--- src/rtl/sevenseg_scan_ctrl.sv ---
// Time-multiplexed scan controller for a multi-digit 7-segment display sharing one decoder.
// New words are accepted through valid/ready and applied only at frame boundaries.
module sevenseg_scan_ctrl #(
  parameter int NUM_DIGITS   = 4,
  parameter int SLOT_CYCLES  = 1000,
  parameter int BLANK_CYCLES = 2
) (
  input  logic                      clk,
  input  logic                      rst,
  input  logic                      en,
  input  logic                      wr_valid,
  input  logic [4*NUM_DIGITS-1:0]   wr_data,
  output logic                      wr_ready,
  output logic [3:0]                bcd_out,
  output logic [NUM_DIGITS-1:0]     digit_en,
  output logic                      frame_done,
  output logic                      bad_digit
);

  // state | meaning
  // BLANK | slot guard time, all digit commons off
  // SHOW  | current digit driven (unless its code is invalid)
  typedef enum logic {BLANK, SHOW} state_t;

  localparam int CW = (SLOT_CYCLES > 1) ? $clog2(SLOT_CYCLES) : 1;
  localparam int IW = $clog2(NUM_DIGITS);

  state_t                  state, state_nx;
  logic [CW-1:0]           cnt, cnt_nx;
  logic [IW-1:0]           idx, idx_nx;
  logic [4*NUM_DIGITS-1:0] display, disp_nx;
  logic [4*NUM_DIGITS-1:0] pend_word;
  logic                    pend, pend_nx;
  logic                    paused;
  logic                    slot_end, last_digit, wrap, xfer;
  logic [3:0]              code_nx;

  always_comb begin
    slot_end   = (cnt == CW'(SLOT_CYCLES - 1));
    last_digit = (idx == IW'(NUM_DIGITS - 1));
    wrap       = en && !paused && slot_end && last_digit;
    xfer       = wr_valid && wr_ready;
    disp_nx    = (wrap && pend) ? pend_word : display;
    cnt_nx     = cnt;
    idx_nx     = idx;
    if (en) begin
      if (paused) begin
        // resume at the start of the current digit's slot
        cnt_nx = '0;
      end else if (slot_end) begin
        cnt_nx = '0;
        idx_nx = last_digit ? '0 : idx + IW'(1);
      end else begin
        cnt_nx = cnt + CW'(1);
      end
    end
    state_nx = (cnt_nx >= CW'(BLANK_CYCLES)) ? SHOW : BLANK;
    code_nx  = disp_nx[{idx_nx, 2'b00} +: 4];
    pend_nx  = pend;
    if (wrap && pend) pend_nx = 1'b0;
    if (xfer)         pend_nx = 1'b1;
  end

  always_ff @(posedge clk) begin
    if (rst) begin
      state      <= BLANK;
      cnt        <= '0;
      idx        <= '0;
      display    <= '0;
      pend_word  <= '0;
      pend       <= 1'b0;
      paused     <= 1'b0;
      wr_ready   <= 1'b1;
      bcd_out    <= 4'd0;
      digit_en   <= '0;
      frame_done <= 1'b0;
      bad_digit  <= 1'b0;
    end else begin
      state      <= state_nx;
      cnt        <= cnt_nx;
      idx        <= idx_nx;
      display    <= disp_nx;
      pend       <= pend_nx;
      wr_ready   <= !pend_nx;
      paused     <= !en;
      frame_done <= wrap;
      if (xfer) pend_word <= wr_data;
      // code is set on BLANK entry so it settles before the common line rises
      if (en && cnt_nx == '0) bcd_out <= code_nx;
      if (en && state_nx == SHOW && code_nx <= 4'd9)
        digit_en <= NUM_DIGITS'(1) << idx_nx;
      else
        digit_en <= '0;
      if (en && state_nx == SHOW && code_nx > 4'd9) bad_digit <= 1'b1;
    end
  end

endmodule

--- config.mk ---
export PLATFORM = asap7
export DESIGN_NAME = sevenseg_scan_ctrl
export DESIGN_NICKNAME = d
export VERILOG_FILES = /design/src/rtl/sevenseg_scan_ctrl.sv
export SDC_FILE = /design/constraint.sdc
export NUM_CORES = 1
export LEC_CHECK = 0
export BUFFER_PORTS_ARGS = -buffer_cell BUFx2_ASAP7_75t_R
export CAP_MARGIN = 20
export CORE_MARGIN = 2.5
export CORE_UTILIZATION = 45
export CORNER = BC
export DETAILED_ROUTE_END_ITERATION = 7
export PLACE_DENSITY = 0.66
export SYNTH_ARGS = -nofsm -noshare
export SYNTH_HDL_FRONTEND = slang
export SYNTH_SLANG_ARGS = --single-unit
--- constraint.sdc ---
# times in ps, capacitances in fF
create_clock -name clk -period 885 [get_ports clk]
set_clock_uncertainty 20 [all_clocks]
set_input_delay 132.75 -clock clk [delete_from_list [all_inputs] [get_ports clk]]
set_output_delay 132.75 -clock clk [all_outputs]
set_load 2 [all_outputs]
==> impl_metrics.csv, run 1 <==
group,metric,value,unit
floorplanning,start_util,47.3,%
grt,grt_remaining_overflow,0,
clock_network,cts.sinks,57,
placed_design,dp_slack,478,ps
final_layout,fin_cells,388,
setup_path,ff2ff_path_depth,8,
sta,hold_viol,0,
grt,grt_pass1_vias,2319,
floorplanning,row_count,33,
synth,synth_comb_area_leader,"simple AND/OR/NAND/NOR gates",
setup_path,crit_path_max_fanout,18,
floorplanning,fp.dieH,14.3,um
setup_path,critical_path.top_delay_family,"compound AO/OA/AOI/OAI gates",
sta,drv_slew,0,
sta,rsz0062_at_grt,"no",
grt,grt_start_max_net_pins,34,
hold_path,min-delay-start,"pend_word[14]$_SDFFE_PP0P_",
final_layout,n_antenna_cell,0,
setup_path,cpPeakStageDelay,51,ps
clock_network,clkLatencyLatePin,46,ps
setup_path,r2r-start,"cnt[5]$_SDFF_PP0_",
placed_design,dp.cells,372,
synth,synth_top_area_cell,"DFFHQNx1",
setup_path,critical_path_class,"in2reg",
setup_path,crit_cells,9,
run,maxCapViolCount,0,
route,drt_iter0_markers,96,
synth,synth_fa_ha_area_share,0,%
synth,ys_top_cells_by_area,"DFFHQNx1 42%, OA211x2 7.7%, NAND2x1 5.1%",
final_layout,final_common_cell,"DFFHQNx1",
setup_path,worstSetupEndpointType,"register",
clock_network,post-cts-setup-buffer-count,0,
route,drt-m2-wl,338,um
placed_design,port_buffers,30,
synth,ys_warn_count,1,
setup_path,crit_path_top_delay_cell,"OR5x1",
clock_network,cts_max_level,3,
synth,synthXorXnorAreaFrac,1.64,%
clock_network,root_buffer,"BUFx2",
setup_path,critPathBufInv,2,
synth,synth.avg_cell_area,0.134,um2
synth,ys.flop_type,"DFFHQNx1",
sta,tightest_slew,207,ps
sta,tns,0,ps
sta,fmax,2790,MHz
setup_path,arrival,375,ps
route,routed_wl,706,um
route,dr.max_layer_used,"M5",
final_layout,drive_above_1_share,41.6,%
floorplanning,core_area,82.8,um2
synth,ys_types,30,
synth,synth_top_area_share,42.4,%
final_layout,syn_to_final_growth,13.6,%
placed_design,gp_congestion,0.531,
clock_network,clockBufferDepth,2,
grt,grt_pass1_wl,1160,um
clock_network,cts_tree,"built",
power_and_ir_drop,p_leak,28.5,nW
power_and_ir_drop,total_power,231,uW
synth,syn_nets,312,
setup_path,start_kind,"primary input",
clock_network,clk_pin_slew_worst_paths,25,ps
setup_path,required,901,ps
power_and_ir_drop,power_density,5190,nW/um2
synth,synthesis.area,39.2,um2
synth,synthSimpleGateAreaFrac,25.9,%
route,dr.pass1.iters,4,
route,wl_m3,277,um
route,routed_via_density,6.64,
setup_path,crit_path_cell_trace,"BUFx2, INVx1, OR5x1, OA21x2, AO21x1, OR2x4, AO32x1, NAND2x1, OA211x2",
synth,seq_area_frac_synth,42.4,%
setup_path,rrSetupSlack,541,ps
synth,syn_inst,292,
route,antenna_left,0,
final_layout,utilization,53.8,%
clock_network,cts_resized,0,
setup_path,reg2reg_to,"digit_en[2]$_SDFF_PP0_",
synth,synthArstFlopShare,0,%
floorplanning,ios,31,
route,route.vias.total,2577,
setup_path,startpoint,"en",
route,wl_per_cell,1.82,um
placed_design,dp_hpwl,513,um
final_layout,mostFrequentLayoutCells,"57 x DFFHQNx1, 40 x BUFx2, 26 x INVx1, 26 x OA211x2, 23 x NAND2x1",
status,outcome,"completed",
synth,synth_compound_area_share,23.9,%
floorplanning,die_area,205,um2
final_layout,layout.nets,337,
setup_path,crit_end,"bcd_out[1]$_SDFFE_PP0P_",
power_and_ir_drop,power.ir.vdd_worst,1550,uV
clock_network,cts_buffers,9,
sta,fin_crit,359,ps
route,m4_length,73,um
sta,setup_violations,0,
grt,track_usage,4.24,%
floorplanning,die_w,14.3,um
synth,ys_seq_elements,57,
route,drc_errors,0,
sta,fin_crit_sh,40.6,%
clock_network,hold_buffers,0,
sta,slew_headroom,35.3,%
sta,fin_ws,526,ps
hold_path,holdCritPathClass,"reg2reg",
## metal layers
layer / track usage, % / vias up
M2: 10.9 / 1373
M6: 0 / 0
M3: 6.36 / 122
M7: 0 / -
M1: - / 1063
M4: 2.32 / 19
M5: 1.48 / 0
## synth_stat cells, types with 3 or more instances
cell type  number
AO21x1         14
NOR2x1         18
DFFHQNx1       57
AND4x2          4
OAI21x1         3
AOI21x1         3
BUFx2          13
OR2x2           8
OR3x1          14
INVx1          26
OA211x2        26
AND3x1          4
NAND2x1        23
AO32x1          5
OR2x4           5
OA21x2         19
AND2x2         19
NOR3x1          4
AOI211x1        8
## cell families (layout without fill, tap and decap cells)
kind of cell | after synthesis | after routing
simple gates | 107 | 107
compound gates | 82 | 82
flops | 57 | 57
buf+inv | 42 | 72
xor+xnor | 4 | 4
## stage by stage
step / hold WS, ps / area [um2]
2_1_floorplan: 20.5 / 39.2
3_3_place_gp: 21.2 / 42.0
3_5_place_dp: 21.5 / 42.0
4_1_cts: 20.6 / 44.5
5_1_grt: 23.7 / 44.5
6_report: 20.8 / 44.5
## worst reg2reg max path, stage by stage (launching register included)
cell      delay, ps
DFFHQNx1         52
OR3x1            29
OR5x2            57
NOR3x1           54
AO21x1           29
OR2x4            20
AO32x1           26
AO21x2           23
AND4x2           26
## flip-flops by register name, summed over array words and instances, names as in the netlist, 2 cells and up
signal and cells:
idx 2, pend_word 16, digit_en 4, cnt 10
bcd_out 4, display 16
## power breakdown
group | internal [mW] | switching (mW) | total (mW)
Sequential | 0.101 | 0.00281 | 0.103
Combinational | 0.00838 | 0.00840 | 0.0168
Clock | 0.0692 | 0.0415 | 0.111
## worst min-delay path by stage
stage | to | depth (start not counted)
floorplan | display[13]$_SDFF_PP0_ | 1
global placement | display[6]$_SDFF_PP0_ | 1
detailed placement | display[6]$_SDFF_PP0_ | 1
CTS | display[6]$_SDFF_PP0_ | 1
global route | display[14]$_SDFF_PP0_ | 1
finish | display[14]$_SDFF_PP0_ | 1
## area by class of cell
| class | instances | area [um2] |
|---|---|---|
| fill | 450 | 38.3 |
| multi-input combinational | 193 | 20.1 |
| sequential | 57 | 16.6 |
| clock buffer | 14 | 2.27 |
| timing repair buffer | 30 | 2.19 |
| tap | 66 | 1.92 |
| inverter | 26 | 1.14 |
| clock inverter | 2 | 0.204 |
Note: power is estimated with default switching activity, not from simulation.
==> inputs of run 2 (changes only) <==
--- a/config.mk
+++ b/config.mk
@@ -5,6 +5,7 @@
 export SDC_FILE = /design/constraint.sdc
 export NUM_CORES = 1
 export LEC_CHECK = 0
+export ABC_AREA = 1
 export BUFFER_PORTS_ARGS = -buffer_cell BUFx2_ASAP7_75t_R
 export CAP_MARGIN = 20
 export CORE_MARGIN = 2.5
==> constraint.sdc (replaced) <==
# times in ps, capacitances in fF
create_clock -name clk -period 370 [get_ports clk]
set_clock_uncertainty 20 [all_clocks]
set_input_delay 55.5 -clock clk [delete_from_list [all_inputs] [get_ports clk]]
set_output_delay 55.5 -clock clk [all_outputs]
set_load 2 [all_outputs]
==> impl_metrics.csv, run 2 <==
group,metric,value,unit
status,outcome,"completed",
synth,syn_inst,349,
clock_network,cts_max_level,3,
synth,seq_area_frac_synth,36.8,%
route,antenna_left,0,
clock_network,clk_pin_slew_worst_paths,22,ps
clock_network,cts.sinks,57,
final_layout,drive_above_1_share,34.8,%
synth,synthesis.area,45.2,um2
route,drc_errors,0,
sta,fmax,3260,MHz
power_and_ir_drop,p_leak,30.2,nW
final_layout,fin_cells,471,
placed_design,port_buffers,30,
setup_path,crit_path_max_fanout,16,
run,maxCapViolCount,0,
power_and_ir_drop,share_comb_of_total_power,13.2,%
grt,grt_pass1_vias,2457,
synth,synthArstFlopShare,0,%
floorplanning,row_count,36,
synth,synthTopCellsByCount,"57 x DFFHQNx1, 57 x INVx1, 38 x NOR2x1",
clock_network,post-cts-setup-buffer-count,0,
grt,grt_remaining_overflow,0,
final_layout,n_antenna_cell,0,
route,routed_wl,723,um
placed_design,dp_hpwl,578,um
clock_network,root_buffer,"BUFx2",
floorplanning,start_util,46.8,%
route,wl_per_cell,1.54,um
setup_path,start_kind,"register",
clock_network,cts_resized,0,
floorplanning,ios,31,
power_and_ir_drop,p_seq_share,52.2,%
power_and_ir_drop,p_sw,123,uW
sta,whs,7.76,ps
floorplanning,core_area,96.6,um2
setup_path,worstSetupEndpointType,"register",
synth,synth_top_area_share,36.8,%
sta,drv_slew,0,
route,drt-m2-wl,287,um
grt,grt_pass1_wl,1190,um
final_layout,syn_to_final_growth,11.6,%
sta,setup_violations,0,
power_and_ir_drop,internal_power,346,uW
floorplanning,fp.dieH,15.0,um
floorplanning,die_w,15.0,um
power_and_ir_drop,power_switching_share,26.1,%
synth,synth.avg_cell_area,0.129,um2
route,drt_iter0_markers,31,
sta,fin_crit_sh,82.8,%
final_layout,layout.nets,414,
synth,ys_seq_elements,57,
clock_network,cts_tree,"built",
power_and_ir_drop,total_power,469,uW
synth,ys.flop_type,"DFFHQNx1",
synth,ys_top_cells_by_area,"DFFHQNx1 37%, AOI21x1 7.5%, OA21x2 7.5%",
clock_network,clockBufferDepth,2,
sta,fin_crit,307,ps
clock_network,clkLatencyLatePin,44,ps
power_and_ir_drop,pwr-share-clk,34.6,%
clock_network,cts_buffers,9,
synth,ys_warn_count,1,
placed_design,gp_congestion,0.506,
sta,slew_headroom,72.5,%
setup_path,critical_path_class,"reg2reg",
hold_path,holdCritPathClass,"in2reg",
floorplanning,die_area,226,um2
final_layout,reg_top3,"display (16), pend_word (16), cnt (10)",
power_and_ir_drop,power_density,9310,nW/um2
setup_path,arrival,323,ps
route,wl_m3,349,um
sta,hold_viol,0,
route,dr.pass1.iters,2,
clock_network,hold_buffers,0,
route,routed_via_density,5.73,
sta,rsz0062_at_grt,"no",
grt,track_usage,4.08,%
route,m4_length,63,um
synth,syn_nets,369,
grt,grt_start_max_net_pins,25,
sta,tns,0,ps
placed_design,dp.cells,440,
route,route.vias.total,2701,
final_layout,mostFrequentLayoutCells,"57 x INVx1, 57 x DFFHQNx1, 56 x BUFx2, 38 x NOR2x1, 33 x OA21x2",
setup_path,rrSetupSlack,63,ps
synth,ys_types,34,
synth,synth_top_area_cell,"DFFHQNx1",
sta,tightest_slew,88.0,ps
power_and_ir_drop,power.ir.vdd_worst,2210,uV
setup_path,required,387,ps
## run 2: cell types whose count changed after synthesis, moves of 8 or more
cell,previous run,this run
INVx1,26,57
AOI211x1,8,0
AOI21x1,3,29
OA211x2,26,2
NOR2x2,0,10
OAI21x1,3,27
OR2x2,8,0
NOR2x1,18,38
OR3x1,14,1
AND2x2,19,10
NAND3x1,1,15
OA21x2,19,33
## run 2: critical path, stage by stage (launching register included)
cell and delay [ps]:
DFFHQNx1 58, NOR2x2 19, NAND2x2 15, NOR2x2 11, NAND3x2 13, NOR2x2 33, NAND2x1 43, NOR2x1 13
AO21x1 22, NAND2x1 11, NAND2x1 10, OAI21x1 7, NOR2x1 9, NOR2x1 8
## run 2: layer usage
layer  GRT usage, %  share of wire [%]  vias to the layer above
M1                -                  -                     1196
M2             8.12                 40                     1400
M3             7.79                 48                       78
M4             2.43                8.7                       27
M5             1.72                3.0                        0
M6                0                  0                        0
M7                0                  0                        -
## run 2: path summary, 6_finish.rpt
path / from / to / depth (start not counted)
max: cnt[6]$_SDFF_PP0_ / bcd_out[0]$_SDFFE_PP0P_ / 13
min: en / paused$_SDFF_PP0_ / 2
max reg2reg: cnt[6]$_SDFF_PP0_ / bcd_out[0]$_SDFFE_PP0P_ / 13
min reg2reg: bad_digit$_SDFFE_PP0P_ / bad_digit$_SDFFE_PP0P_ / 1
## run 2: power by group through the flow
stage | sequential, mW | combinational [mW] | clock [mW]
detailed placement | 0.254 | 0.0590 | 0
global route | 0.245 | 0.0653 | 0.174
floorplan | 0.254 | 0.0521 | 0
global placement | 0.254 | 0.0590 | 0
finish | 0.245 | 0.0619 | 0.163
CTS | 0.245 | 0.0592 | 0.165
## run 2: kinds of logic after synthesis
logic type	synth area share, %
AOI/OAI and AO/OA	25.0
buffers and inverters	11.2
DFF	36.8
and+or+nand+nor	25.9
xor gates and xnor gates	1.07
## run 2: cell type report
cell class,instances,area (um2)
Tap cell,72,2.10
Clock inverter,1,0.0729
Inverter,67,3.21
Fill cell,489,46.2
Multi-Input combinational cell,211,23.5
Timing Repair Buffer,48,3.54
Clock buffer,15,1.39
Sequential cell,57,16.6
## run 2: per-stage QoR
stage               utilization [%]  setup slack (ps)  area (um2)
finish                         52.2              63.5        50.4
global route                   52.2              48.6        50.4
CTS                            51.1              63.8        49.3
detailed placement             49.5              54.3        47.9
global placement               49.5              58.5        47.9
floorplan                         -              97.9        45.2
==> inputs of run 3 (changes only) <==
--- a/config.mk
+++ b/config.mk
@@ -12,7 +12,7 @@
 export CORE_UTILIZATION = 45
 export CORNER = BC
 export DETAILED_ROUTE_END_ITERATION = 7
-export PLACE_DENSITY = 0.66
+export PLACE_DENSITY = 0.68
 export SYNTH_ARGS = -nofsm -noshare
 export SYNTH_HDL_FRONTEND = slang
 export SYNTH_SLANG_ARGS = --single-unit
==> constraint.sdc (replaced) <==
# times in ps, capacitances in fF
create_clock -name clk -period 253 [get_ports clk]
set_clock_uncertainty 20 [all_clocks]
set_input_delay 37.95 -clock clk [delete_from_list [all_inputs] [get_ports clk]]
set_output_delay 37.95 -clock clk [all_outputs]
set_load 2 [all_outputs]
==> impl_metrics.csv, run 3 (synthesized netlist as in run 2, its figures left out) <==
group,metric,value,unit
route,m4_length,52,um
route,dr.pass1.iters,2,
sta,tightest_slew,89.4,ps
hold_path,holdCritPathClass,"in2reg",
floorplanning,start_util,46.8,%
final_layout,mostFrequentLayoutCells,"78 x BUFx3, 74 x BUFx2, 56 x INVx1, 54 x DFFHQNx1, 36 x NOR2x1",
route,drc_errors,0,
placed_design,place_area,55.3,um2
clock_network,cts_buffers,9,
clock_network,clkLatencyLatePin,45,ps
sta,fin_crit_sh,106,%
sta,slew_headroom,72.1,%
final_layout,multi_input_area,24.8,um2
final_layout,utilization,63.0,%
placed_design,port_buffers,30,
sta,hold_viol,0,
grt,track_usage,4.76,%
final_layout,drive_above_1_share,51.3,%
floorplanning,fp.dieH,15.0,um
final_layout,syn_to_final_growth,34.7,%
floorplanning,row_count,36,
clock_network,root_buffer,"BUFx2",
status,outcome,"complete, but fails checks",
sta,rsz0062_at_grt,"yes",
grt,grt_remaining_overflow,0,
grt,grt_pass1_wl,1410,um
setup_path,r2r-start,"cnt[7]$_SDFF_PP0_",
final_layout,fin_area,60.8,um2
route,drt-m2-wl,327,um
power_and_ir_drop,power.ir.vdd_worst,3200,uV
route,drt_iter0_markers,77,
power_and_ir_drop,power_density,11700,nW/um2
floorplanning,core_area,96.6,um2
sta,fin_crit,267,ps
final_layout,area.sequential,16.7,um2
sta,fin_ws,-14.3,ps
status,violations,"setup timing",
final_layout,reg_top3,"display (16), pend_word (16), cnt (10)",
hold_path,min-delay-start,"en",
setup_path,required,270,ps
sta,drv_slew,0,
route,routed_wl,855,um
route,dr.max_layer_used,"M5",
sta,fmax,3740,MHz
setup_path,critical_path_class,"reg2reg",
power_and_ir_drop,p_leak,43.8,nW
placed_design,dp.cells,511,
grt,grt_start_max_net_pins,30,
clock_network,cts_max_level,3,
placed_design,dp_hpwl,636,um
floorplanning,ios,31,
sta,setup_violations,9,
floorplanning,die_area,226,um2
route,wl_per_cell,1.50,um
final_layout,layout.nets,514,
grt,grt_pass1_vias,3123,
placed_design,gp_congestion,0.507,
final_layout,n_antenna_cell,0,
final_layout,fin_cells,571,
final_layout,fillers,494,
clock_network,clockBufferDepth,2,
setup_path,crit_path_max_fanout,7,
setup_path,arrival,285,ps
clock_network,cts.sinks,57,
setup_path,worstSetupEndpointType,"register",
route,route.vias.total,3214,
setup_path,start_kind,"register",
route,wl_m3,451,um
clock_network,clk_pin_slew_worst_paths,22,ps
final_layout,final_common_cell,"BUFx3",
route,routed_via_density,5.63,
floorplanning,die_w,15.0,um
clock_network,cts_tree,"built",
run,maxCapViolCount,0,
route,antenna_left,0,
setup_path,startpoint,"cnt[7]$_SDFF_PP0_",
run 3: cell count changes in the layout (fill, tap and decap cells not counted), sizes merged:
cell	before	now
BUF	63	163
run 3: timing repair:
action / in CTS / in global routing
hold buffers: 32 / 1
hold endpoints to repair: 17 / 1
pin swaps: 6 / 11
cloned: 0 / 1
setup endpoints to repair: 9 / 9
resized for setup: 4 / 7
setup buffers: 4 / 6
run 3: power by group:
part | switching [mW] | internal [mW]
combinational | 0.0595 | 0.0530
sequential | 0.00474 | 0.353
clock | 0.126 | 0.114
total | 0.191 | 0.520
run 3: layout make-up:
cell class                      instances  share of cell area (%)
Multi-Input combinational cell        211                    40.8
Timing Repair Buffer                  148                    20.6
Clock inverter                          1                   0.120
Tap cell                               72                    3.45
Clock buffer                           15                    2.28
Inverter                               67                    5.32
Sequential cell                        57                    27.4
run 3: path summary, 6_finish.rpt:
kind	to	slack, ps	cells after the start
max reg2reg	bcd_out[1]$_SDFFE_PP0P_	-14	14
min reg2reg	bad_digit$_SDFFE_PP0P_	18	1
min	paused$_SDFF_PP0_	4	4
max	bcd_out[1]$_SDFFE_PP0P_	-14	14
run 3: layer usage:
| layer | vias up | global-route usage [%] |
|---|---|---|
| M4 | 31 | 2.14 |
| M3 | 72 | 10.2 |
| M5 | 0 | 1.63 |
| M6 | 0 | 0 |
| M2 | 1722 | 9.14 |
| M1 | 1389 | - |
| M7 | - | 0 |
run 3: worst max-delay path, stage by stage (launching register included):
cell,delay (ps)
DFFHQNx1,47
NOR2x2,14
BUFx3,16
NAND3x1,14
NOR2x2,17
NOR2x2,18
BUFx3,17
NAND2x1,6
OA21x2,19
INVx2,8
NOR2x2,9
AND3x4,25
INVx4,9
NOR2x1,9
NOR2x1,7
run 3: stage by stage:
step / setup slack, ps / power [mW] / hold slack, ps / setup TNS [ps]
after floorplan: -13.7 / 0.451 / 15.0 / -86.7
after global placement: -15.3 / 0.468 / 18.2 / -103
after detailed placement: -16.7 / 0.468 / 17.7 / -130
after CTS: -12.9 / 0.710 / 0.796 / -94.1
after global routing: -22.9 / 0.730 / 1.04 / -193
final: -14.3 / 0.710 / 3.98 / -106
